File: config.mk
export PLATFORM = ihp-sg13g2
export DESIGN_NAME = tick_prescaler
export DESIGN_NICKNAME = d
export VERILOG_FILES = /design/src/rtl/tick_prescaler.sv
export SDC_FILE = /design/constraint.sdc
export NUM_CORES = 1
export LEC_CHECK = 0
export BUFFER_PORTS_ARGS = -buffer_cell sg13g2_buf_2
export CORE_MARGIN = 30
export CORE_UTILIZATION = 50
export DETAILED_ROUTE_END_ITERATION = 10
export HOLD_SLACK_MARGIN = 0.1
export PLACE_DENSITY = 0.77
export REMOVE_ABC_BUFFERS = 1
export SYNTH_ARGS = -nofsm -noshare
export SYNTH_HDL_FRONTEND = slang
export SYNTH_SLANG_ARGS = --single-unit
export TNS_END_PERCENT = 10
File: constraint.sdc
create_clock -name clk -period 2.4 [get_ports clk]
set_input_delay 0.24 -clock clk [delete_from_list [all_inputs] [get_ports clk]]
set_output_delay 0.24 -clock clk [all_outputs]
set_load 0.01 [all_outputs]
File: src/rtl/tick_prescaler.sv
// Programmable clock prescaler: one-cycle count-enable tick with a glitch-free divisor-load
// handshake. Define TICK_PRESCALER_HALF_EN to add the mid-period 'half' pulse output.
module tick_prescaler #(
    parameter int unsigned DIV_W       = 26,
    parameter int unsigned DIV_DEFAULT = 50000000
) (
    input  logic             clk,
    input  logic             reset,
    input  logic             enable,
    input  logic             step,
    input  logic             div_load,
    input  logic [DIV_W-1:0] div_value,
    output logic             div_ack,
    output logic             div_err,
    output logic             tick,
    output logic             running
`ifdef TICK_PRESCALER_HALF_EN
    ,
    output logic             half
`endif
);

    localparam logic [DIV_W-1:0] DivInit = DIV_W'(DIV_DEFAULT);
    localparam logic [DIV_W-1:0] CntInit = DIV_W'(DIV_DEFAULT - 1);

    typedef enum logic [1:0] {StIdle, StPend, StDrop} load_state_t;

    load_state_t      state;
    logic [DIV_W-1:0] div_reg;
    logic [DIV_W-1:0] pend_reg;
    logic [DIV_W-1:0] cnt;
    logic [DIV_W-1:0] new_div;
    logic             cnt_zero;
    logic             apply;
    logic             accept;

    // A pending divisor lands only at a period boundary, or immediately while paused.
    always_comb begin
        cnt_zero = (cnt == '0);
        apply    = (state == StPend) && (!enable || cnt_zero);
        accept   = apply && (pend_reg != '0);
        new_div  = accept ? pend_reg : div_reg;
    end

    always_ff @(posedge clk or negedge reset) begin
        if (!reset) begin
            state    <= StIdle;
            div_reg  <= DivInit;
            pend_reg <= '0;
            cnt      <= CntInit;
            tick     <= 1'b0;
            div_ack  <= 1'b0;
            div_err  <= 1'b0;
            running  <= 1'b0;
        end else begin
            tick    <= 1'b0;
            div_ack <= 1'b0;
            div_err <= 1'b0;
            running <= enable;

            if (enable) begin
                if (cnt_zero) begin
                    tick <= 1'b1;
                    cnt  <= new_div - 1'b1;
                end else begin
                    cnt <= cnt - 1'b1;
                end
            end else if (step || accept) begin
                tick <= step;
                cnt  <= new_div - 1'b1;
            end

            if (accept) begin
                div_reg <= pend_reg;
            end

            unique case (state)
                StIdle: begin
                    if (div_load) begin
                        pend_reg <= div_value;
                        state    <= StPend;
                    end
                end
                StPend: begin
                    if (apply) begin
                        div_ack <= 1'b1;
                        div_err <= (pend_reg == '0);
                        state   <= StDrop;
                    end
                end
                // Wait for the requester to drop div_load so one request yields one ack.
                StDrop: begin
                    if (!div_load) begin
                        state <= StIdle;
                    end
                end
                default: state <= StIdle;
            endcase
        end
    end

`ifdef TICK_PRESCALER_HALF_EN
    always_ff @(posedge clk or negedge reset) begin
        if (!reset) begin
            half <= 1'b0;
        end else begin
            half <= enable && (div_reg >= DIV_W'(2)) && (cnt == (div_reg >> 1));
        end
    end
`endif

endmodule
=== Word level (Yosys, flattened, before mapping) ===
Index checks and enable logic that the tools add are counted.

* Bits in registers: 84
* Output and inout bits: 4
* Logic and storage cells: 42

* Add/subtract/negate cells: 2
* Equality and inequality tests: 5
* Multiplexer cells: 15
* Reductions and logical operators: 12

{| class="wikitable"
|+ Operators with widths
! operator !! count
|-
| $mux W26 || 4
|-
| $logic_not A26 Y1 || 2
|-
| $sub A26 B1 Y26 const B || 2
|-
| $reduce_bool A26 Y1 || 1
|-
| $mux W1 || 7
|-
| $mux W2 || 3
|-
| $ne A2 B2 Y1 const B || 3
|-
| $pmux W2 S3 || 1
|-
| $reduce_and A3 Y1 || 1
|-
| $eq A2 B1 Y1 const B || 1
|-
| $eq A2 B2 Y1 const B || 1
|-
| $logic_and A1 B1 Y1 || 2
|-
| $logic_not A2 Y1 || 1
|-
| $logic_or A1 B1 Y1 || 2
|-
| $reduce_and A2 Y1 || 1
|-
| $reduce_bool A2 Y1 || 1
|-
| $logic_not A1 Y1 || 1
|}

=== Longest topological paths before layout ===
Gate-level depths: netlist (run 1).

* Depth in word-level cells: 8
* Depth in mapped cells: 14
* Gate-level depth less buffers: 8

=== Least setup slack after synthesis (run 1) ===
Ideal clock, no wire load.

* Path kind: flip-flop to flip-flop
* From: reg cnt[8]
* To: reg cnt[11]
* Data arrival time: 1525 ps
* Data required time: 2262 ps
* Setup slack: 737 ps
* Cell stages (with the launch flop): 13
* Buffers on the path: 4
* Period minus slack after synthesis: 1663 ps
* Cell sequence: dfrbpq_1 nor4_2 and4_1 buf_2 nand4_1 buf_4 a21o_2 buf_8 buf_16 nor4_2 o21ai_1 xor2_1 a221oi_1

* Word-level cells in the longest chain between the ends: 8
* Elaborated cells on any way between the ends: 12
* Classes of those cells: add/sub: 2; mux: 4; reduce/logical: 6

{| class="wikitable"
|+ Ends and longest elaborated chain
! what !! RTL line !! text
|-
| start: declaration || 31 || <nowiki>logic [DIV_W-1:0] cnt;</nowiki>
|-
| start signal: assignment || 50 || <nowiki>cnt <= CntInit;</nowiki>
|-
| start signal: assignment || 64 || <nowiki>cnt <= new_div - 1'b1;</nowiki>
|-
| start signal: assignment || 66 || <nowiki>cnt <= cnt - 1'b1;</nowiki>
|-
| $logic_not A26 Y1 || 39 || <nowiki>cnt_zero = (cnt == '0);</nowiki>
|-
| $logic_or A1 B1 Y1 || 40 || <nowiki>apply = (state == StPend) && (!enable || cnt_zero);</nowiki>
|-
| $logic_and A1 B1 Y1 || 40 ||
|-
| $logic_and A1 B1 Y1 || 41 || <nowiki>accept = apply && (pend_reg != '0);</nowiki>
|-
| $mux W26 || -- ||
|-
| $sub A26 B1 Y26 || 64, 70 ||
|-
| $mux W26 (on tied branches) || 68, 62 ||
|-
| $mux W26 || 61 || <nowiki>if (enable) begin</nowiki>
|}

Several ways; a longest one is shown, not always the timed one. The select of a mux whose other input is x is not followed.
A chain may end at the register's enable or synchronous reset.

=== Worst setup path in the final report (run 1) ===
* From: reg pend_reg[14]
* To: reg cnt[4]

* Word-level cells in the longest chain between the ends: 6
* Elaborated cells on any way between the ends: 9
* Classes of those cells: add/sub: 1; mux: 4; reduce/logical: 4

{| class="wikitable"
|+ Ends and longest elaborated chain
! what !! RTL line !! text
|-
| start: declaration || 30 || <nowiki>logic [DIV_W-1:0] pend_reg;</nowiki>
|-
| start signal: assignment || 80 || <nowiki>pend_reg <= div_value;</nowiki>
|-
| $reduce_bool A26 Y1 * || 41 ||
|-
| $logic_and A1 B1 Y1 * || 41 ||
|-
| $mux W26 || -- ||
|-
| $sub A26 B1 Y26 || 64, 70 ||
|-
| $mux W26 (on tied branches) || 68, 62 ||
|-
| $mux W26 || 61 ||
|-
| end signal: assignment || 64 ||
|-
| end signal: assignment || 66 ||
|-
| end signal: assignment || 70 || <nowiki>cnt <= new_div - 1'b1;</nowiki>
|}

Every way passes the cells marked *; elsewhere a longest branch is shown, timed or not. The select of a mux whose other input is x is not followed.

==> run summary, run 1 <==
The run finished, with violations left. The checks that failed: max-fanout violations. Critical path arrival: 2.40 ns. The number of antenna violations at the first check in global routing is 0, and the design area is 9510 µm².

The normalized max-slew margin came out at 62.3%. The tools report the final worst slack as 0.196 ns. The tools report the worst path required time as 2.59 ns.

In this run the critical register-to-register path is launched from pend_reg[14]. The clock passes through at most 2 buffers. Part of the cycle the worst path needs: 91.8%. The post-route netlist has 13.8% of its cells at a drive strength greater than 1. Minimum hold slack: 0.134 ns. CTS saw 84 sinks.

For this design the static power due to leakage is 506 nW. Post-synthesis to final-layout area growth: 13.3%. After synthesis the netlist holds a flip-flop and latch count of 84. The warning count from the yosys run came out at 1.

In this run, post-CTS repair resized a total of 0 instances. After global routing the overflow that remains totals 0. The floorplan step set the die height to 190 µm. A synthesized cell averages 17.9 µm². The synthesized design spends more area on one cell type than any other, namely dfrbpq_1. The max-slew violation count came out at 0. Global routing used 5.69% of the available tracks. Before antenna repair, the detailed router went through 5 iterations. The run gives 4 as the number of H-tree branching levels. After clock tree synthesis, the clock-pin slew on the worst setup and hold paths is 0.04 ns.

The routed layout has 3766 vias. The run gives 3857 as the number of global-route vias before repair. The setup path with the least slack is of type register to register.

The logs give 0 for the antenna violation net count after detailed routing and 17 for the TritonCTS buffer count. In this run the horizontal extent of the chip is 190 µm. For the total negative slack, the log shows 0 ns.

The initial standard-cell utilization of the core was 50.6%. In this run the cell area of the synthesized design comes to 8390 µm². The final setup skew is 0.00634 ns, and the hold violation total from the final report is 0. The post-synthesis instance total was 470. The transition time at the pin with the least slew margin was 0.945 ns. Once the clock tree was built, the setup fixing pass inserted 0 buffers. The first global-routing pass estimated 24000 µm of wire. Prior to clock tree synthesis, the placed netlist has a worst setup slack of 0.211 ns. The run gives 11.4 mV as the peak ir drop on the vdd network.

After detailed routing, the number of vias per cell comes to 6.57. The detailed router finished its first iteration with 157 violations. The tool flagged a number of max-cap violations equal to 0.

The detailed-route wire length per cell is 25.9 µm, and the largest net degree at the start of global routing is 17. The final layout contains 594 nets. TritonCTS built the clock tree. In this run the standard cell core region covers 16600 µm².

The placed instances occupy a cell area of 8610 µm². At the end of routability-driven placement, the weighted congestion stood at 0.483. The worst setup path is captured at a register. The category of the worst setup path launch point was a register. The run gives 35900 µm² as the area of the die.

The top cell type's share of synthesized area was 49.0%. The tools report the tapcell count as 0. The total number of placement rows came out at 34. Setup repair after global routing left no endpoint under its margin.

The diode insertion count for antenna repair is 0. Sequential elements use 49.0% of the synthesized area. Yosys attributes the largest share of cell area to dfrbpq_1 (49%), mux2_1 (8.2%), o21ai_1 (5.3%), nand2_1 (2.9%), nor2_1 (2.8%). The shortest clock period the worst path allows after layout works out to 2.20 ns. Leaving out fill and tap cells, the most frequent cell in the layout is dfrbpq_1.

The tools report the total routed wirelength as 14900 µm. The logs give 1 for the number of max-fanout violations in the final report and 0.34 ns for the clock latency on the worst-skew pair. Detailed placement finished with a half-perimeter wire length of 11300 µm. The class of the most critical hold timing path is primary input to async pin. The number of library cell types mapped by synthesis came out at 38. In the layout the commonest cells are dfrbpq_1 (84), o21ai_1 (49), buf_2 (40). For the number of remaining DRC errors, the log shows 0.

The tree is rooted in a buf_4. Timing would allow up to 0.454 GHz. Count of input and output buffers: 34.

The start point of the critical path is pend_reg[14]. 35 I/O pins were placed. Cell area power density: 567 nW/µm².

The critical-path maximum fanout is 8, and the number of setup violations in the final report is 0.
==> per-stage QoR <==
step	std cells	util, %	power, mW
final	573	57.3	5.39
after global routing	573	57.3	5.67
after CTS	573	57.3	5.40
after detailed placement	517	51.9	4.48
after global placement	517	51.9	4.42
after floorplan	442	-	4.08
==> logic make-up (layout without fill, tap and decap cells) <==
group,Yosys count,after routing,share of synthesized area [%]
mux,47,47,10.4
simple gates,173,173,19.2
compound gates,100,100,12.2
xor+xnor,17,17,2.94
buf+inv,49,152,6.27
flops,84,84,49.0
==> power by group <==
group / internal, mW / total, mW / switching (mW)
Sequential: 2.80 / 3.18 / 0.380
Combinational: 0.697 / 1.32 / 0.627
Clock: 0.518 / 0.894 / 0.376
==> synthesized netlist by cell type, drive strengths merged <==
cell type / n
dfrbpq: 84
o21ai: 49
mux2: 47
nand2: 34
nor2: 33
buf: 28
a21oi: 21
inv: 21
nand3: 19
nor3: 17
nor4: 13
nand2b: 11
a21o: 10
a221oi: 10
a22oi: 10
and2: 10
nor2b: 10
nand4: 9
xor2: 9
xnor2: 8
and3: 6
or3: 4
or2: 3
and4: 2
nand3b: 2
==> area by class of cell <==
class / instances / area, µm²
inverters: 21 / 114
multi-input cells: 337 / 3750
flip-flops and latches: 84 / 4120
clock buffers: 17 / 392
clock inverters: 12 / 65.3
fillers: 859 / 7080
repair buffers: 102 / 1070
==> worst paths after layout <==
kind / endpoint / slack [ns] / cells after the start
worst max-delay path: cnt[4] / 0.20 / 9
worst min-delay path: cnt[10] / 0.13 / 1
worst max register to register: cnt[4] / 0.20 / 9
worst min register to register: cnt[13] / 0.30 / 2
max in group asynchronous: div_reg[23] / 1.57 / 4
min in group clk: tick / 0.14 / 3
==> timing repair <==
action,4_1_cts,5_1_grt
endpoints found under the setup margin,0,1
hold endpoints to repair,27,0
hold buffers,27,0
==> worst max-delay path: stages (launching register included) <==
cell and delay (ns):
dfrbpq_1 0.22, nor4_2 0.27, nand4_1 0.25, o21ai_1 0.27
a21o_2 0.22, buf_8 0.12, buf_1 0.20, mux2_2 0.25
xor2_1 0.11, a221oi_1 0.14
==> layer usage <==
layer	wire length, µm	share of wire, %	global-route usage, %
Metal5	49	0.33	0.0679
Metal2	7920	53	14.3
Metal4	486	3.3	0
Metal3	6410	43	8.97
No activity file was read; power rests on OpenSTA's default activity.
==> run 2: changes to the inputs <==
--- a/config.mk
+++ b/config.mk
@@ -8,6 +8,8 @@
 export BUFFER_PORTS_ARGS = -buffer_cell sg13g2_buf_2
 export CORE_MARGIN = 30
 export CORE_UTILIZATION = 50
+export CTS_BUF_LIST = sg13g2_buf_8
+export CTS_CLUSTER_SIZE = 4
 export DETAILED_ROUTE_END_ITERATION = 10
 export HOLD_SLACK_MARGIN = 0.1
 export PLACE_DENSITY = 0.77
==> run 2 against run 1 <==
  * The run still ends with max-fanout violations unresolved
  * Critical path depth unchanged
  * Power decreased by 0.31%
  * Die area unchanged
==> run summary, run 2 (synthesized netlist as in run 1, its figures left out) <==
The run finished, with violations left. The final reports fail on max-fanout violations. The tapcell count was 0 (unchanged). Number of remaining DRC errors: 0 (unchanged).

The run gives 84 (unchanged) as the TritonCTS sink count. The detailed-route wire length per cell was 26.6 µm (+2.7%); the shortest clock period the worst path allows after layout was 2.14 ns (-0.0662 ns). The wire length on Metal3 is 6330 µm (-1.2%). The logs give 50.6% (unchanged) for the initial standard-cell utilization of the core and 0.00663 ns (+0.000287 ns) for the final setup skew. The logs give 568 (-4.4%) for the post-layout net count and 17 (unchanged) for the TritonCTS buffer count. The clock-pin slew reported for the worst setup and hold paths after clock tree synthesis was 0.03 ns (about the same); the total power after layout was 5.38 mW (-0.31%). For the number of setup violations in the final report, the log shows 0 (unchanged). The clock latency on the worst-skew pair was 0.23 ns (-0.11 ns). The critical path arrival was 2.22 ns (-0.18 ns). The number of antenna violations at the first check in global routing came out at 0 (unchanged). In this run the worst setup path begins at cnt[8]. The diode insertion count for antenna repair was 0 (unchanged); the static leakage power was 522 nW (+3.0%). Total overflow reported by the global router: 0 (unchanged). The worst setup path is captured at a register. Total number of placement rows: 34 (unchanged). The final worst slack was 0.263 ns (+0.0662 ns). The run gives 169 (+7.6%) as the initial detailed-routing violation count. For the minimum hold slack, the log shows 0.178 ns (+0.0444 ns).

The global-route total usage across every layer was 5.55% (-0.15 points); the number of I/O pins was 35 (unchanged). The critical-path maximum fanout was 8 (unchanged). Die span in x: 190 µm (unchanged). The part of the cycle the worst path needs was 89.1% (-2.8 points); the number of search-and-repair iterations in the first detailed-routing pass was 5 (unchanged). TritonCTS built the clock tree.

The min-delay analysis places its worst path in the category primary input to register. The largest net degree at the start of global routing is 17 (unchanged), and the cell area power density is 592 nW/µm² (+4.4%). For the total negative slack, the log shows 0 ns (unchanged).

The tools report the routability-driven placement congestion ratio as 0.483 (unchanged). The transition time at the pin with the least slew margin works out to 0.899 ns (-0.0461 ns). Leaving out fill and tap cells, the most frequent cells in the layout are dfrbpq_1 (84), o21ai_1 (49), buf_2 (40). The run gives 4 (unchanged) as the number of H-tree branching levels. The number of global-route vias before repair was 3739 (-3.1%); the average vias per placed instance was 6.69 (+1.8%). For the maximum count of clock buffers along a single path, the log shows 2 (unchanged). The max-capacitance violation count was 0 (unchanged). The worst setup path is of the register to register kind.

Setup repair after global routing left no endpoint under its margin. The hold violation total from the final report was 0 (unchanged); the post-synthesis to final-layout area growth was 8.28%. The proportion of layout cells with a drive suffix above 1 was 14.4% (+0.66 points); the worst path required time was 2.48 ns (-0.11 ns). The normalized max-slew margin is 64.1% (+1.8 points).

For the global-route wire length before repair, the log shows 23300 µm (-3.0%). The category of the worst setup path launch point is a register. The share of the core filled with cells in the final layout was 54.8% (-2.6 points).

For the max-slew violation count, the log shows 0 (unchanged). Leading cell type in the layout, fill and taps excluded: dfrbpq_1. The die boundary height was 190 µm (unchanged); the total number of vias was 3660 (-2.8%). The master cell of the clock root buffer is buf_8. The tools report the peak ir drop on the vdd network as 12.2 mV (+6.5%). The reg-to-reg startpoint is cnt[8]. The half-perimeter wire length after detailed placement came out at 11300 µm (unchanged).

The run gives 0.211 ns (unchanged) as the post-placement worst setup slack. The maximum clock frequency was 0.468 GHz (+3.1%). The startpoint identified for the worst hold timing path is div_value[19]. For the antenna violation net count after detailed routing, the log shows 0 (unchanged). The number of max-fanout violations in the final report is 1 (unchanged). The tools report the routed length on Metal2 as 7660 µm (-3.2%). The tools report the number of gates resized after CTS as 0 (unchanged).

The area of the die was 35900 µm² (unchanged); the Metal4 wire length was 538 µm (+11%). The count of input and output buffers is 34 (unchanged). The tools report the total routed wirelength as 14600 µm (-2.0%). The area of the core region was 16600 µm² (unchanged).
-- run 2: cell types whose count changed in the layout (fill, tap and decap cells not counted), sizes merged --
cell / delta
buf: +1
dlygate4sd3: -27
-- run 2: critical path, stage by stage, from the launching register on --
cell	delay (ns)
dfrbpq_1	0.22
nor4_2	0.18
and4_1	0.25
nand4_1	0.29
a21o_2	0.30
buf_8	0.12
buf_1	0.17
mux2_2	0.21
xor2_1	0.11
a221oi_1	0.14
-- run 2: final timing paths --
path,end,cells past startpoint,slack [ns]
max in group asynchronous,state[0],4,1.46
hold / removal,pend_reg[19],3,0.18
setup reg to reg,cnt[4],9,0.26
setup / recovery,cnt[4],9,0.26
min in group asynchronous,cnt[10],1,0.24
hold reg to reg,cnt[13],2,0.30
-- run 2: repair_timing --
item | 4_1_cts | 5_1_grt
setup buffers | 0 | 1
hold buffers | 0 | 0
endpoints found under the setup margin | 0 | 1
-- run 2: metrics by stage --
step,std cells,instance area [µm²]
floorplan,442,7980
global placement,517,8610
detailed placement,517,8610
CTS,546,9080
global route,547,9090
finish,547,9090
-- run 2: cell type report --
type	instances	area, µm²
inverter	21	114
sequential	84	4120
clock buffer	17	401
timing repair buffer	76	640
fill	893	7510
multi-input combinational	337	3750
clock inverter	12	65.3
-- run 2: per-layer routing --
metal / vias up / track usage, % / part of all wire [%]
Metal4: 3 / 0 / 3.7
Metal2: 1684 / 13.9 / 53
Metal5: - / 0 / 0.21
Metal3: 100 / 8.83 / 43
Metal1: 1873 / - / -
-- run 2: power by group --
group,internal [mW],total [mW],switching [mW]
Clock,0.530,0.904,0.374
Combinational,0.675,1.30,0.620
Sequential,2.80,3.18,0.379
Total,4.00,5.38,1.37
==> run 3: changes to the inputs <==
--- a/config.mk
+++ b/config.mk
@@ -5,7 +5,7 @@
 export SDC_FILE = /design/constraint.sdc
 export NUM_CORES = 1
 export LEC_CHECK = 0
-export BUFFER_PORTS_ARGS = -buffer_cell sg13g2_buf_2
+export BUFFER_PORTS_ARGS = -buffer_cell sg13g2_buf_4
 export CORE_MARGIN = 30
 export CORE_UTILIZATION = 50
 export CTS_BUF_LIST = sg13g2_buf_8
==> constraint.sdc (replaced) <==
create_clock -name clk -period 2.8 [get_ports clk]
set_input_delay 0.28 -clock clk [delete_from_list [all_inputs] [get_ports clk]]
set_output_delay 0.28 -clock clk [all_outputs]
set_load 0.01 [all_outputs]
==> run 3 against run 2 <==
  * The flow still finishes with violations (max-fanout violations)
  * Die area unchanged
  * Register-to-register slack better by 0.31 ns
  * Wire length grew 1.0%
  * Worst setup slack better by 0.31 ns
  * Power is 14% lower
  * Clock power decreased by 15%
  * Sequential cell count unchanged
  * Cell count shrank 0.55%
  * Critical path depth grew 1
  * Design area grew 1.5%
  * Largest power group unchanged
==> run summary, run 3 (synthesized netlist as in run 1, its figures left out) <==
Setup repair after global routing left no endpoint under its margin. Start point of the critical path: pend_reg[14]. The total number of vias was 3661 (+0.027%); the share of power burned in the clock network was 16.6% (-0.2 points).

The run gives 2.90 ns (+0.42 ns) as the worst path required time. The half-perimeter wire length after detailed placement is 11600 µm (+3.0%). The number of I/O pins is 35 (unchanged). The routability-driven placement congestion ratio was 0.489 (+1.1%); the critical-path maximum fanout was 8 (unchanged).

The run gives 0.210 ns (+0.0325 ns) as the minimum hold slack. The endpoint identified for the worst register-to-register timing path is cnt[25]. In the layout the commonest cells are dfrbpq_1 (84), o21ai_1 (49), buf_1 (39). The diode insertion count for antenna repair was 0 (unchanged); the hold violation total from the final report was 0 (unchanged).

The max-capacitance violation count was 0 (unchanged); the shortest clock period the worst path allows after layout was 2.23 ns (+0.0902 ns). The number of antenna violations at the first check in global routing was 0 (unchanged). The cell area power density is 499 nW/µm² (-16%), and the TritonCTS sink count is 84 (unchanged). The total routed wirelength was 14700 µm (+1.0%). For the critical path arrival, the log shows 2.32 ns (+0.10 ns). The tightest min-delay check is of the primary input to register type. The total overflow reported by the global router was 0 (unchanged); the hold buffer count at CTS was 0 (unchanged).

The switching power total is 1.18 mW (-14%). The initial standard-cell utilization of the core is 50.6% (unchanged), and the area of the die is 35900 µm² (unchanged). The number of search-and-repair iterations in the first detailed-routing pass was 4 (-1). The part of the cycle the worst path needs is 79.6% (-9.5 points), and the share of the core filled with cells in the final layout is 55.6% (+0.82 points). The tools report the normalized max-slew margin as 88.0% (+24 points).

The logs give 0 (unchanged) for the antenna violation net count after detailed routing and 0 (unchanged) for the number of remaining DRC errors. The tools report the global-route wire length before repair as 23900 µm (+2.6%). The tools report the number of H-tree branching levels as 4 (unchanged). The number of cells on the worst reg-to-reg path is 10 (+1), and the proportion of layout cells with a drive suffix above 1 is 13.2% (-1.2 points). Number of max-fanout violations in the final report: 1 (unchanged). Transition time at the pin with the least slew margin: 0.302 ns (-0.598 ns). The count of input and output buffers works out to 34 (unchanged).

The die boundary height is 190 µm (unchanged), and the number of non-filler instances in the completed layout is 544 (-0.55%). The post-layout net count was 565 (-0.53%). The worst setup path is launched from a register. Number of buffers inserted to repair setup after CTS: 0 (unchanged).

The run gives 0 ns (unchanged) as the total negative slack. The average vias per placed instance was 6.73 (+0.58%). The largest net degree at the start of global routing came out at 17 (unchanged). The die span in x came out at 190 µm (unchanged). The tools report the instance count after placement with tap cells included as 515 (-0.39%).

The cell-internal power is 3.43 mW (-14%), and the clock latency on the worst-skew pair is 0.23 ns (about the same). The relative contribution of sequential cells to total power is 59.3% (+0.2 points). The worst setup path is captured at a register.

The run gives 17 (unchanged) as the TritonCTS buffer count. TritonCTS built the clock tree. The clock-pin slew reported for the worst setup and hold paths after clock tree synthesis was 0.03 ns (about the same). The max-slew violation count was 0 (unchanged).

The register-to-register path setup slack is 0.57 ns (+0.31 ns). The number of global-route vias before repair is 3756 (+0.45%). The area of the core region came out at 16600 µm² (unchanged). The logs give 517 nW (-0.97%) for the static leakage power and 5.66% (+0.11 points) for the global-route total usage across every layer. Tapcell count: 0 (unchanged). The proportion of total power due to net switching was 25.6% (+0.077 points).

From synthesis to final layout, the design area changed by 9.90%. Final setup skew: 0.00689 ns (+0.000266 ns). The total number of placement rows came out at 34 (unchanged). The peak ir drop on the vdd network is 4.87 mV (-60%), and the maximum count of clock buffers along a single path is 2 (unchanged).

Maximum clock frequency: 0.449 GHz (-4.0%). The flow ran to the end, but the final reports show violations. The combinational fraction of design power came out at 24.1% (about the same). The tools report the master cell of the clock root buffer as buf_8. The library cell used most frequently in the layout, excluding fill and tap cells, is dfrbpq_1.

The final reports fail on max-fanout violations. Number of setup violations in the final report: 0 (unchanged). The critical path class was register to register. Detailed-route wire length per cell: 27.0 µm (+1.6%). The initial detailed-routing violation count was 161 (-4.7%). In this run the critical register-to-register path is launched from pend_reg[14]. The number of gates resized after CTS is 0 (unchanged). The most critical setup path has its endpoint at cnt[25].
==> run 3: worst min path at each step <==
stage,start,end,slack [ns],cells after the start
after global routing,div_value[19],pend_reg[19],0.18,3
final,div_value[19],pend_reg[19],0.21,3
after detailed placement,cnt[16],cnt[16],0.29,1
after floorplan,cnt[13],cnt[13],0.27,2
after global placement,cnt[16],cnt[16],0.29,1
after CTS,div_value[19],pend_reg[19],0.20,3
==> run 3: power by group through the flow <==
stage / Sequential [mW] / Combinational (mW) / Clock (mW)
final: 2.73 / 1.11 / 0.767
after global routing: 2.79 / 1.22 / 0.821
after CTS: 2.73 / 1.11 / 0.778
after detailed placement: 2.74 / 1.10 / 0
after global placement: 2.72 / 1.07 / 0
after floorplan: 2.64 / 0.859 / 0
==> run 3: layout make-up <==
type                            count  area (µm²)
Multi-Input combinational cell    337        3750
Clock inverter                     12        65.3
Timing Repair Buffer               73         777
Fill cell                         895        7370
Clock buffer                       17         401
Inverter                           21         114
Sequential cell                    84        4120
==> run 3: worst max-delay path: stages (launching register included) <==
cell      delay (ns)
dfrbpq_1        0.22
nor4_2          0.25
nand4_1         0.25
o21ai_1         0.28
a21o_2          0.18
buf_1           0.18
buf_1           0.21
mux2_2          0.24
a21o_1          0.12
xor2_1          0.10
a22oi_1         0.07
==> run 3: per-layer routing <==
metal,GRT usage (%),routed length [µm]
Metal2,14.1,7540
Metal3,8.89,6560
Metal4,0.258,618
Metal5,0,0
==> run 3: metrics by stage <==
step	total power, mW	instance area (µm²)	setup slack (ns)
after CTS	4.62	9220	0.575
after detailed placement	3.84	8760	0.587
after global routing	4.83	9220	0.345
final	4.61	9220	0.572
after floorplan	3.50	7980	0.726
after global placement	3.79	8760	0.718
